## src/rtl/seq_mul_pkg.sv

```systemverilog
`default_nettype none
// ============================================================================
// Module      : seq_mul_pkg
// Description : Shared types and constants for the sequential shift-and-add
//               multiplier: FSM state encoding, default operand width and
//               the iteration-counter width helper.
// Revision    : 1.0 - initial release
// ============================================================================
package seq_mul_pkg;

  // Default operand width; product and accumulator are twice this
  localparam int unsigned SEQ_MUL_WIDTH_DEF = 8;

  // Controller states
  typedef enum logic [1:0] {
    ST_IDLE = 2'd0,
    ST_CALC = 2'd1,
    ST_DONE = 2'd2
  } seq_mul_state_e;

  // Iteration counter width: one extra bit over the index range keeps
  // the counter from aliasing when WIDTH is a power of two
  function automatic int unsigned seq_mul_cnt_width(input int unsigned width);
    return $clog2(width) + 1;
  endfunction

endpackage
`default_nettype wire

```

## src/rtl/mul_accumulate.sv

```systemverilog
`default_nettype none
// ============================================================================
// Module      : mul_accumulate
// Description : 2*WIDTH-bit accumulator register with a conditional adder.
//               'clear' zeroes the register, 'add_en' adds 'mcand' into it.
//               The carry out of the add is dropped: an unsigned WIDTH x WIDTH
//               product always fits in 2*WIDTH bits.
// Revision    : 1.0 - initial release
// ============================================================================
module mul_accumulate
  import seq_mul_pkg::*;
#(
  parameter int unsigned WIDTH = SEQ_MUL_WIDTH_DEF
) (
  input  logic               clk,
  input  logic               rst_n,
  input  logic               clear,
  input  logic               add_en,
  input  logic [2*WIDTH-1:0] mcand,
  output logic [2*WIDTH-1:0] acc
);

  logic [2*WIDTH-1:0] r_acc;
  logic [2*WIDTH-1:0] w_sum;

  // Plain 2*WIDTH-bit add, carry-in 0, carry-out discarded
  assign w_sum = r_acc + mcand;

  // Accumulator: clear has priority over a pending add
  always_ff @(posedge clk or negedge rst_n) begin
    if (!rst_n) begin
      r_acc <= '0;
    end else if (clear) begin
      r_acc <= '0;
    end else if (add_en) begin
      r_acc <= w_sum;
    end
  end

  assign acc = r_acc;

endmodule
`default_nettype wire

```

## src/rtl/seq_shift_add_multiplier.sv

```systemverilog
`default_nettype none
// ============================================================================
// Module      : seq_shift_add_multiplier
// Description : Unsigned sequential shift-and-add multiplier with valid/ready
//               handshakes on both sides. One multiplier bit is retired per
//               CALC cycle; the result is held in DONE until consumed.
//               Optional build macro SEQ_MUL_EARLY_TERM_EN: leave CALC as
//               soon as the remaining multiplier bits are all zero.
// Revision    : 1.0 - initial release
// ============================================================================
module seq_shift_add_multiplier
  import seq_mul_pkg::*;
#(
  parameter int unsigned WIDTH = SEQ_MUL_WIDTH_DEF
) (
  input  logic               clk,
  input  logic               rst_n,
  input  logic               in_valid,
  output logic               in_ready,
  input  logic [WIDTH-1:0]   a,
  input  logic [WIDTH-1:0]   b,
  output logic               out_valid,
  input  logic               out_ready,
  output logic [2*WIDTH-1:0] product,
  output logic               busy
);

  localparam int unsigned           C_CNT_W = seq_mul_cnt_width(WIDTH);
  localparam logic [C_CNT_W-1:0]    C_LAST  = C_CNT_W'(WIDTH - 1);
  localparam logic [C_CNT_W-1:0]    C_ONE   = C_CNT_W'(1);

  seq_mul_state_e       r_state;
  logic [2*WIDTH-1:0]   r_mcand;
  logic [WIDTH-1:0]     r_mplier;
  logic [C_CNT_W-1:0]   r_count;

  logic                 w_accept;
  logic                 w_add_en;
  logic [WIDTH-1:0]     w_mplier_next;
  logic                 w_last;
  logic [2*WIDTH-1:0]   w_acc;

  assign w_accept      = in_valid && (r_state == ST_IDLE);
  assign w_add_en      = (r_state == ST_CALC) && r_mplier[0];
  assign w_mplier_next = r_mplier >> 1;

`ifdef SEQ_MUL_EARLY_TERM_EN
  // Stop once no set multiplier bits remain; further adds would be zero
  assign w_last = (r_count == C_LAST) || (w_mplier_next == '0);
`else
  // Fixed latency: always retire all WIDTH multiplier bits
  assign w_last = (r_count == C_LAST);
`endif

  // Controller FSM with the multiplicand/multiplier shift registers and counter
  always_ff @(posedge clk or negedge rst_n) begin
    if (!rst_n) begin
      r_state  <= ST_IDLE;
      r_mcand  <= '0;
      r_mplier <= '0;
      r_count  <= '0;
    end else begin
      case (r_state)
        ST_IDLE: begin
          if (in_valid) begin
            r_mcand  <= {{WIDTH{1'b0}}, a};
            r_mplier <= b;
            r_count  <= '0;
            r_state  <= ST_CALC;
          end
        end
        ST_CALC: begin
          // Bits shifted out of the top of mcand are simply lost
          r_mcand  <= r_mcand << 1;
          r_mplier <= w_mplier_next;
          r_count  <= r_count + C_ONE;
          if (w_last) begin
            r_state <= ST_DONE;
          end
        end
        ST_DONE: begin
          if (out_ready) begin
            r_state <= ST_IDLE;
          end
        end
        default: begin
          r_state <= ST_IDLE;
        end
      endcase
    end
  end

  mul_accumulate #(
    .WIDTH (WIDTH)
  ) u_acc (
    .clk    (clk),
    .rst_n  (rst_n),
    .clear  (w_accept),
    .add_en (w_add_en),
    .mcand  (r_mcand),
    .acc    (w_acc)
  );

  // Handshake and status outputs decode only the state register
  assign in_ready  = (r_state == ST_IDLE);
  assign out_valid = (r_state == ST_DONE);
  assign busy      = (r_state == ST_CALC) || (r_state == ST_DONE);
  assign product   = w_acc;

endmodule
`default_nettype wire
```

## config.mk

```make
export PLATFORM = asap7
export DESIGN_NAME = seq_shift_add_multiplier
export DESIGN_NICKNAME = d
export VERILOG_FILES = /design/src/rtl/seq_mul_pkg.sv /design/src/rtl/mul_accumulate.sv /design/src/rtl/seq_shift_add_multiplier.sv
export SDC_FILE = /design/constraint.sdc
export NUM_CORES = 1
export LEC_CHECK = 0
export BUFFER_PORTS_ARGS = -buffer_cell BUFx2_ASAP7_75t_R
export CAP_MARGIN = 40
export CORE_UTILIZATION = 30
export CORNER = BC
export CTS_CLUSTER_SIZE = 14
export DETAILED_ROUTE_END_ITERATION = 6
export GPL_TIMING_DRIVEN = 0
export SLEW_MARGIN = 0
export SYNTH_ARGS = -nofsm -noshare
export SYNTH_HDL_FRONTEND = slang
export SYNTH_SLANG_ARGS = --single-unit
```

## constraint.sdc

```tcl
# times in ps, capacitances in fF
create_clock -name clk -period 328 [get_ports clk]
set_input_delay 32.8 -clock clk [delete_from_list [all_inputs] [get_ports clk]]
set_output_delay 32.8 -clock clk [all_outputs]
set_load 2 [all_outputs]
```

## asap7_excerpts/config.mk

```make
# From asap7/config.mk (excerpt)
# A value set with ?= is a default, which the design's own settings replace.
export DONT_USE_CELLS          = *x1p*_ASAP7* *xp*_ASAP7*
export DONT_USE_CELLS          += SDF* ICG*
export IO_PLACER_H             ?= M4
export IO_PLACER_V             ?= M5
export PLACE_DENSITY ?= 0.60
export MIN_ROUTING_LAYER       ?= M2
export MIN_CLK_ROUTING_LAYER   ?= M4
export MAX_ROUTING_LAYER       ?= M7
```

## asap7_excerpts/tech.lef

```lef
# From asap7/lef/asap7_tech_1x_201209.lef (excerpt)
LAYER M1
  TYPE ROUTING ;
  DIRECTION VERTICAL ;
  PITCH 0.036 ;
  WIDTH 0.018 ;
END M1
LAYER M2
  TYPE ROUTING ;
  DIRECTION HORIZONTAL ;
  WIDTH 0.018 ;
  PITCH 0.045 0.036 ;
END M2
LAYER M3
  TYPE ROUTING ;
  DIRECTION VERTICAL ;
  PITCH 0.036 ;
  WIDTH 0.018 ;
END M3
LAYER M4
  TYPE ROUTING ;
  DIRECTION HORIZONTAL ;
  PITCH 0.048 ;
  WIDTH 0.024 ;
END M4
LAYER M5
  TYPE ROUTING ;
  DIRECTION VERTICAL ;
  PITCH 0.048 ;
  WIDTH 0.024 ;
END M5
LAYER M6
  TYPE ROUTING ;
  DIRECTION HORIZONTAL ;
  PITCH 0.064 ;
  WIDTH 0.032 ;
END M6
LAYER M7
  TYPE ROUTING ;
  DIRECTION VERTICAL ;
  PITCH 0.064 ;
  WIDTH 0.032 ;
  TYPE ROUTING ;
  DIRECTION VERTICAL ;
END M7
# From asap7/lef/asap7sc7p5t_28_R_1x_220121a.lef (excerpt)
SITE asap7sc7p5t
  CLASS CORE ;
  SIZE 0.054 BY 0.270 ;
END asap7sc7p5t
```

## asap7_excerpts/setRC.tcl

```tcl
# From asap7/setRC.tcl (excerpt)
# kohm/um and fF/um, for estimates until the routed wires are extracted.
set_layer_rc -layer M2 -resistance 4.62311E-02 -capacitance 1.84542E-01
set_layer_rc -layer M3 -resistance 3.63251E-02 -capacitance 1.53955E-01
set_layer_rc -layer M4 -resistance 2.03083E-02 -capacitance 1.89434E-01
set_layer_rc -layer M5 -resistance 1.93005E-02 -capacitance 1.71593E-01
set_layer_rc -layer M6 -resistance 1.18619E-02 -capacitance 1.76146E-01
set_layer_rc -layer M7 -resistance 1.25311E-02 -capacitance 1.47030E-01
set_wire_rc -signal -resistance 3.23151E-02 -capacitance 1.73323E-01
set_wire_rc -clock -resistance 5.13971E-02 -capacitance 1.44549E-01
```

## asap7_excerpts/cells.lib

```liberty
/* Parts of the Liberty data used for synthesis and timing (excerpt, values as in the source). It
   holds, for a selection of cell families, the type with the most instances after synthesis (run
   1). Some cells of the worst setup path after layout (run 1) are included. Delay tables are given
   for some arcs of that path, cut to the rows and columns near its slews and loads. Units and
   nominal conditions, the same in each file, are given once. Other cells, attributes and tables are
   omitted. */
/* asap7/lib/NLDM/asap7sc7p5t_INVBUF_RVT_FF_nldm_220122.lib.gz */
library (asap7sc7p5t_INVBUF_RVT_FF_nldm_211120) {
  delay_model : table_lookup;
  capacitive_load_unit (1,ff);
  leakage_power_unit : "1pW";
  time_unit : "1ps";
  voltage_unit : "1V";
  input_threshold_pct_fall : 50;
  input_threshold_pct_rise : 50;
  nom_temperature : 0;
  nom_voltage : 0.77;
  output_threshold_pct_fall : 50;
  output_threshold_pct_rise : 50;
  slew_lower_threshold_pct_fall : 10;
  slew_lower_threshold_pct_rise : 10;
  slew_upper_threshold_pct_fall : 90;
  slew_upper_threshold_pct_rise : 90;
  operating_conditions (PVT_0P77V_0C) {
    process : 1;
    temperature : 0;
    voltage : 0.77;
  }
  lu_table_template (delay_template_7x7_x1) {
    variable_1 : input_net_transition;
    variable_2 : total_output_net_capacitance;
  }
  cell (BUFx2_ASAP7_75t_R) {
    area : 0.0729;
    pin (Y) {
      direction : output;
      function : "A";
      timing () {
        related_pin : "A";
        timing_sense : positive_unate;
        timing_type : combinational;
        cell_rise (delay_template_7x7_x1) {
          index_1 ("10, 20, 40, 80");
          index_2 ("5.76, 11.52, 23.04");
          values ( \
            "20.7855, 28.5441, 43.7948", \
            "23.4934, 31.2509, 46.5124", \
            "27.2907, 35.1222, 50.3904", \
            "32.3042, 40.0777, 55.4388" \
          );
        }
      }
    }
    pin (A) {
      direction : input;
      capacitance : 0.577042;
    }
  }
  cell (INVx1_ASAP7_75t_R) {
    area : 0.04374;
    leakage_power () {
      value : 32.6162;
    }
    pin (Y) {
      direction : output;
      function : "!A";
      timing () {
        related_pin : "A";
        timing_sense : negative_unate;
        timing_type : combinational;
        cell_fall (delay_template_7x7_x1) {
          index_1 ("20, 40, 80, 160");
          index_2 ("2.88, 5.76, 11.52");
          values ( \
            "14.3589, 21.2492, 34.4354", \
            "18.6943, 27.2499, 40.9069", \
            "24.021, 35.6269, 53.035", \
            "30.6629, 45.8437, 69.4384" \
          );
        }
      }
    }
    pin (A) {
      direction : input;
      capacitance : 0.683716;
    }
  }
}
/* asap7/lib/NLDM/asap7sc7p5t_SIMPLE_RVT_FF_nldm_211120.lib.gz */
library (asap7sc7p5t_SIMPLE_RVT_FF_nldm_250407) {
  lu_table_template (delay_template_7x7) {
    variable_1 : input_net_transition;
    variable_2 : total_output_net_capacitance;
  }
  cell (NAND2x1_ASAP7_75t_R) {
    area : 0.08748;
    cell_leakage_power : 73.0228;
    leakage_power () {
      value : 73.0228;
    }
    pin (Y) {
      direction : output;
      function : "(!A) + (!B)";
      timing () {
        related_pin : "A";
        timing_sense : negative_unate;
        timing_type : combinational;
        cell_rise (delay_template_7x7) {
          index_1 ("20, 40, 80");
          index_2 ("2.88, 5.76, 11.52");
          values ( \
            "18.764, 26.4519, 41.6977", \
            "24.8797, 33.49, 48.736", \
            "33.6571, 44.9163, 62.784" \
          );
        }
      }
    }
    pin (A) {
      direction : input;
      capacitance : 1.07898;
    }
    pin (B) {
      direction : input;
      capacitance : 1.08055;
    }
  }
}
/* asap7/lib/NLDM/asap7sc7p5t_SEQ_RVT_FF_nldm_220123.lib */
library (asap7sc7p5t_SEQ_RVT_FF_nldm_220123) {
  lu_table_template (delay_template_7x7) {
    variable_1 : input_net_transition;
    variable_2 : total_output_net_capacitance;
  }
  cell (DFFASRHQNx1_ASAP7_75t_R) {
    area : 0.37908;
    leakage_power () {
      value : 190.671;
    }
    pin (QN) {
      direction : output;
      function : "IQN";
      timing () {
        related_pin : "CLK";
        timing_sense : non_unate;
        timing_type : rising_edge;
        cell_rise (delay_template_7x7) {
          index_1 ("20, 40");
          index_2 ("2.88, 5.76, 11.52");
          values ( \
            "50.5411, 60.2201, 76.7139", \
            "54.4694, 64.1477, 80.6348" \
          );
        }
      }
    }
    pin (CLK) {
      direction : input;
      capacitance : 0.503152;
    }
    pin (D) {
      direction : input;
      capacitance : 0.623429;
    }
    pin (RESETN) {
      direction : input;
      capacitance : 0.802909;
    }
    pin (SETN) {
      direction : input;
      capacitance : 1.16446;
    }
    ff (IQN,IQNN) {
      clear : "!SETN";
      clocked_on : "CLK";
      next_state : "!D";
      preset : "!RESETN";
    }
  }
}
```

Cells and area after synthesis (run 1), for the excerpt's cell types
{"lib_cell": "DFFASRHQNx1", "count": 46, "total_area_um2": 17.438}
{"lib_cell": "INVx1", "count": 29, "total_area_um2": 1.268}
{"lib_cell": "NAND2x1", "count": 28, "total_area_um2": 2.449}
{"lib_cell": "BUFx2", "count": 23, "total_area_um2": 1.677}
{"lib_cell": "other types (35)", "count": 204, "total_area_um2": 24.261}
{"lib_cell": "all cells", "count": 330, "total_area_um2": 47.093}

Cell delays on the worst setup path of the routed design (run 1)
With extracted wires. A load is pins plus wire; the timer also models wire resistance, so a delay can differ from the table's value at that load.
{"block": "layout_launch", "path_type": "reg2out", "launch_clk_at_ps": 44.1}
{"lib_cell": "DFFASRHQNx1", "arc": "CLK to QN", "edges": "rise to rise", "wire_delay_in_ps": 0.0, "input_transition_ps": 21.5, "load_cap_fF": 4.98, "cell_delay_ps": 57.6}
{"lib_cell": "INVx1", "arc": "A to Y", "edges": "rise to fall", "wire_delay_in_ps": 0.6, "input_transition_ps": 41.1, "load_cap_fF": 3.02, "cell_delay_ps": 19.2}
{"lib_cell": "NAND2x1", "arc": "A to Y", "edges": "fall to rise", "wire_delay_in_ps": 0.1, "input_transition_ps": 24.3, "load_cap_fF": 9.40, "cell_delay_ps": 36.9}
{"lib_cell": "BUFx2", "arc": "A to Y", "edges": "rise to rise", "wire_delay_in_ps": 1.4, "input_transition_ps": 64.3, "load_cap_fF": 10.16, "cell_delay_ps": 35.5}
{"lib_cell": "BUFx2", "arc": "A to Y", "edges": "rise to rise", "wire_delay_in_ps": 1.6, "input_transition_ps": 36.1, "load_cap_fF": 16.12, "cell_delay_ps": 38.7}
{"lib_cell": "NAND2x1", "arc": "B to Y", "edges": "rise to fall", "wire_delay_in_ps": 2.0, "input_transition_ps": 55.0, "load_cap_fF": 0.63, "cell_delay_ps": 9.1}
{"lib_cell": "BUFx2", "arc": "A to Y", "edges": "fall to fall", "wire_delay_in_ps": 0.0, "input_transition_ps": 13.3, "load_cap_fF": 2.26, "cell_delay_ps": 17.2}
{"block": "layout_path_end", "t_arrival_ps": 264.5, "required_time_ps": 295.2, "setup_slack_ps": 30.7}

==> flow_metrics.env, run 1 <==
export IMPL_status="finished, final reports clean"
export IMPL_cp_common_cell="BUFx2"
export IMPL_dr_wl_m3_um=480
export IMPL_max_slew_margin=0.518
export IMPL_via_per_inst=6.44
export IMPL_cts_tree="built"
export IMPL_clock_sinks=46
export IMPL_syn_area_per_cell_um2=0.143
export IMPL_finalNonFillerCells=515
export IMPL_dp_worst_setup_slack_ps=69.3
export IMPL_worst_pin_slew_ps=154
export IMPL_grt_pass1_wl_um=1530
export IMPL_cp_required_ps=295
export IMPL_syn2layout_area_growth_pct=17.6
export IMPL_clock_path_buffers=2
export IMPL_irDropWorstVdd_uv=5020
export IMPL_setup_tns_final_ps=0
export IMPL_avgRoutedWirePerCell_um=1.87
export IMPL_cp_top_family="buffers and inverters"
export IMPL_layout_setup_ws_ps=30.7
export IMPL_htreeDepth=2
export IMPL_hold_depth=2
export IMPL_setup_viol=0
export IMPL_synthCells=330
export IMPL_hold_viol_final=0
export IMPL_drt_wl_total_um=965
export IMPL_path_cells="INVx1, NAND2x1, BUFx2, BUFx2, NAND2x1, BUFx2"
export IMPL_final_nets=443
export IMPL_synth_seq_area_share=0.370
export IMPL_finalPower_uw=1880
export IMPL_synth_most_common_cell="DFFASRHQNx1"
export IMPL_overflow=0
export IMPL_drv_slew=0
export IMPL_synth_ff_type="DFFASRHQNx1"
export IMPL_critical_path_depth=6
export IMPL_cts_resized=0
export IMPL_post_route_period_util=0.906
export IMPL_path_buf_inv=4
export IMPL_synth_top_cells_by_count="DFFASRHQNx1, INVx1, NAND2x1, BUFx2, OA211x2"
export IMPL_clk_pin_slew_ps=21
export IMPL_vias=3317
export IMPL_yosysUniqueCellTypes=39
export IMPL_drt_m2_wl_um=409
export IMPL_port_buffers=38
export IMPL_dieArea_um2=211
export IMPL_drive_gt1_frac=0.430
export IMPL_power_leakage_uw=0.0282
export IMPL_die_h_um=14.5
export IMPL_path_max_fanout=10
export IMPL_cp_end_kind="output pin"
export IMPL_max_cap_viol_count=0
export IMPL_drc=0
export IMPL_hpwl_um=702
export IMPL_synth_largest_area_cell="DFFASRHQNx1"
export IMPL_hp_class="input port to flop"
export IMPL_slowest_delay_ps=58
export IMPL_cp_start_kind="flop"
export IMPL_worst_r2r_setup_slack_ps=67
export IMPL_power_density_nw_per_um2=34000
export IMPL_cts_root_buffer="BUFx4"
export IMPL_dp_cells=505
export IMPL_coreArea_um2=155
export IMPL_synth_top_cell_area_share=0.370
export IMPL_drt_iter0_drc=95
export IMPL_rsz0062_at_grt="no"
export IMPL_die_x_um=14.5
export IMPL_path_class="flop to output pin"
export IMPL_place_congestion=0.524
export IMPL_fin_crit_ps=297
export IMPL_yosysWarnings=1
export IMPL_drt_pass1_iterations=3
export IMPL_synthTopCellsByArea="DFFASRHQNx1, OA211x2, NAND2x1, XOR2x2, AOI21x1"
export IMPL_clkLatencyLatePin_ps=44
export IMPL_io_pins=39
export IMPL_grt_max_degree=47
export IMPL_ys_async_sr_fraction=1.00
export IMPL_n_antenna_cell=0
export IMPL_final_core_utilization=0.358
export IMPL_syn_area_um2=47.1
export IMPL_wl_m4_um=60
export IMPL_drtAntennaViolNets=0
export IMPL_cpMaxStageDelayCell="DFFASRHQNx1"
export IMPL_fmax_ghz=3.36
export IMPL_finalClockSkew_ps=2.86
export IMPL_num_rows=46
export IMPL_synth_seq_cells=46
export IMPL_start_util=0.304
export IMPL_arrival_ps=264
export IMPL_grt_pass1_vias=3082
export IMPL_r2r_cells=9
export IMPL_track_usage=0.0562
export IMPL_numCtsBuffers=5
[placed cells by master, fill, tap and decap left out, types with 2 or more instances in the layout]
cell type    instances
BUFx2               64
DFFASRHQNx1         46
TIEHIx1             46
INVx1               29
NAND2x1             28
OA211x2             22
OA21x2              16
AOI21x1             16
AO21x1              14
OAI21x1             14
AND2x2              13
XOR2x2              13
OR2x2               12
XNOR2x2             11
OAI22x1             11
MAJx2                9
AND3x1               8
NOR2x1               7
OR3x1                6
BUFx4                5
AO21x2               3
AO22x1               3
AND4x1               3
AO211x2              2
OA22x2               2
AOI211x1             2
AO32x1               2
OA31x2               2
[power breakdown]
group,switching (uW),internal (uW),leakage (uW)
Sequential,101,349,0.00522
Combinational,640,672,0.0224
Clock,76.7,44.4,0.000538
Total,818,1070,0.0282
[cells by family (layout without fill, tap and decap cells)]
logic type / count (synthesis) / after routing / synth area share
AO/OA/AOI/OAI: 113 / 113 / 0.291
XOR/XNOR: 25 / 25 / 0.0854
adder cells (fa/ha/maj): 10 / 10 / 0.0294
buffers and inverters: 54 / 102 / 0.0693
flip-flops: 46 / 46 / 0.370
other: 1 / 46 / 0.000929
AND/OR/NAND/NOR: 81 / 81 / 0.154
[metal layers]
layer / GRT usage / share of wire / vias to the layer above
M6: 0 / 0 / 0
M3: 0.111 / 0.50 / 133
M5: 0.0104 / 0.016 / 0
M1: - / - / 1274
M2: 0.134 / 0.42 / 1890
M7: 0 / 0 / -
M4: 0.0173 / 0.062 / 20
[area by class of cell]
cell class                      count  area, um2
Buffer                             25       2.00
Clock buffer                        6      0.583
Clock inverter                      2      0.160
Fill cell                         785       99.5
Inverter                           29       1.27
Multi-Input combinational cell    229       26.3
Sequential cell                    46       17.4
Tap cell                           92       2.68
Tie cell                           46       2.01
Timing Repair Buffer               40       2.92
[per-stage QoR]
stage,area (um2),hold slack (ps)
after floorplan,49.1,15.9
after global placement,54.5,38.3
after detailed placement,54.5,38.8
after CTS,55.3,1.02
after global routing,55.4,0.357
final,55.4,2.30
[timing repair]
action	in CTS	in global routing
hold buffers	1	1
setup buffers	0	0
endpoints found under the hold margin	1	1
[worst paths after layout]
| check | from | to |
|---|---|---|
| max in group asynchronous | rst_n | u_acc.acc[6] |
| worst max-delay path | r_state[0] | busy |
| min in group asynchronous | rst_n | r_mplier[2] |
| worst min register to register | r_mplier[3] | r_mplier[3] |
| worst max register to register | r_mcand[1] | u_acc.acc[14] |
| worst min-delay path | a[0] | r_mcand[0] |
[state kept, by name, summed over array words and instances (netlist names)]
signal,cells
r_mcand,16
u_acc.acc,16
r_mplier,8
r_count,4
r_state,2
Power figures use the tool's default switching activity.
==> inputs of run 2 (changes only) <==
--- a/config.mk
+++ b/config.mk
@@ -7,6 +7,7 @@
 export LEC_CHECK = 0
 export BUFFER_PORTS_ARGS = -buffer_cell BUFx2_ASAP7_75t_R
 export CAP_MARGIN = 40
+export CORE_ASPECT_RATIO = 0.6
 export CORE_UTILIZATION = 30
 export CORNER = BC
 export CTS_CLUSTER_SIZE = 14
==> run 2 against run 1 <==
Flip-flop and latch count is the same; largest cell class unchanged; clock power is 7% higher; routed wire length rose by 3.4%; via count is 4.7% higher; sequential power hardly changed; die area up 0.77%; critical path type unchanged; setup slack better by 2.3 ps; clock-buffer cell count increased by 1; clock skew grew 0.42 ps; utilization rose by 0.25 points; total power is 0.98% higher.
==> flow_metrics.env, run 2 (synthesized netlist as in run 1, its figures left out) <==
export IMPL_n_antenna_cell=0
export IMPL_grt_max_degree=47
export IMPL_dieArea_um2=213
export IMPL_grt_pass1_wl_um=1560
export IMPL_finalClockSkew_ps=3.28
export IMPL_clkLatencyLatePin_ps=44
export IMPL_cts_resized=0
export IMPL_syn2layout_area_growth_pct=16.7
export IMPL_drv_slew=0
export IMPL_hold_viol_final=0
export IMPL_overflow=0
export IMPL_final_core_utilization=0.360
export IMPL_final_nets=444
export IMPL_path_max_fanout=10
export IMPL_hpwl_um=772
export IMPL_slowest_delay_ps=57
export IMPL_start_util=0.309
export IMPL_avgRoutedWirePerCell_um=2.02
export IMPL_num_rows=35
export IMPL_drt_wl_total_um=998
export IMPL_cpMaxStageDelayCell="DFFASRHQNx1"
export IMPL_post_route_period_util=0.899
export IMPL_status="finished, final reports clean"
export IMPL_die_x_um=18.2
export IMPL_path_class="flop to output pin"
export IMPL_cp_required_ps=295
export IMPL_vias=3472
export IMPL_htreeDepth=2
export IMPL_path_cells="INVx1, NAND2x1, BUFx2, BUFx2, NAND2x1, BUFx2"
export IMPL_fin_crit_ps=295
export IMPL_cp_end_kind="output pin"
export IMPL_placed_cell_area_um2=53.9
export IMPL_drt_iter0_drc=133
export IMPL_port_buffers=38
export IMPL_grt_pass1_vias=3088
export IMPL_power_density_nw_per_um2=34600
export IMPL_holdWs_ps=2.58
export IMPL_clock_sinks=46
export IMPL_cts_root_buffer="BUFx4"
export IMPL_numCtsBuffers=5
export IMPL_fin_area_um2=55.0
export IMPL_worst_pin_slew_ps=173
export IMPL_drt_pass1_iterations=3
export IMPL_rsz0062_at_grt="no"
export IMPL_cts_setup_buffers=0
export IMPL_cts_tree="built"
export IMPL_hp_class="input port to flop"
export IMPL_drive_gt1_frac=0.432
export IMPL_worst_r2r_setup_slack_ps=66
export IMPL_finalNonFillerCells=494
export IMPL_power_leakage_uw=0.0284
export IMPL_layout_common_cells="BUFx2, DFFASRHQNx1, TIEHIx1"
export IMPL_max_cap_viol_count=0
export IMPL_cp_start_kind="flop"
export IMPL_setup_viol=0
export IMPL_drc=0
export IMPL_clk_pin_slew_ps=21
export IMPL_layout_commonest_cell="BUFx2"
export IMPL_drtAntennaViolNets=0
export IMPL_via_per_inst=7.03
export IMPL_die_h_um=11.7
export IMPL_cp_common_cell="BUFx2"
export IMPL_coreArea_um2=153
export IMPL_fmax_ghz=3.39
export IMPL_max_slew_margin=0.459
export IMPL_track_usage=0.0581
export IMPL_arrival_ps=262
export IMPL_irDropWorstVdd_uv=11600
export IMPL_setup_tns_final_ps=0
export IMPL_dp_cells=483
export IMPL_io_pins=39
export IMPL_place_congestion=0.559
export IMPL_cts_hold_buf=1
export IMPL_clock_path_buffers=2
run 2: changes by cell type in the layout (fill, tap and decap cells not counted), sizes merged:
cell	previous run	this run
BUF	71	73
INV	31	30
run 2: area by class of cell:
type	count	area [um2]
inverter	29	1.27
fill	765	97.6
buffer	25	2.00
tap	70	2.04
multi-input combinational	229	26.3
clock buffer	7	0.758
timing repair buffer	41	2.99
sequential	46	17.4
clock inverter	1	0.102
tie	46	2.01
run 2: final timing paths:
path / startpoint / endpoint / cells past startpoint
worst max-delay path: r_state[0] / busy / 6
worst min register to register: r_mplier[3] / r_mplier[3] / 1
min in group asynchronous: rst_n / r_mcand[7] / 1
max in group asynchronous: rst_n / r_mplier[3] / 1
worst max register to register: r_mcand[1] / u_acc.acc[14] / 9
worst min-delay path: a[0] / r_mcand[0] / 2
run 2: stage by stage:
step | setup slack, ps | power (uW)
after global routing | 23.0 | 1970
after detailed placement | 69.0 | 1780
final | 33.1 | 1900
after global placement | 71.5 | 1760
after floorplan | 82.3 | 1600
after CTS | 32.6 | 1910
run 2: layer usage:
layer  track usage  vias up  wire [um]
M7               0        -          0
M6               0        0          0
M5          0.0121        0         23
M4          0.0201       29         82
M3          0.0981      165        417
M2           0.156     2003        475
M1               -     1275          -
run 2: power by group:
| group | internal (uW) | switching, uW |
|---|---|---|
| combinational | 672 | 646 |
| clock | 56.9 | 73.0 |
| sequential | 349 | 104 |
run 2: critical path: cells and delay by family (launching register included):
family	cells	cell delay, ps
buffers and inverters	4	110
flip-flops	1	57
AND/OR/NAND/NOR	2	47
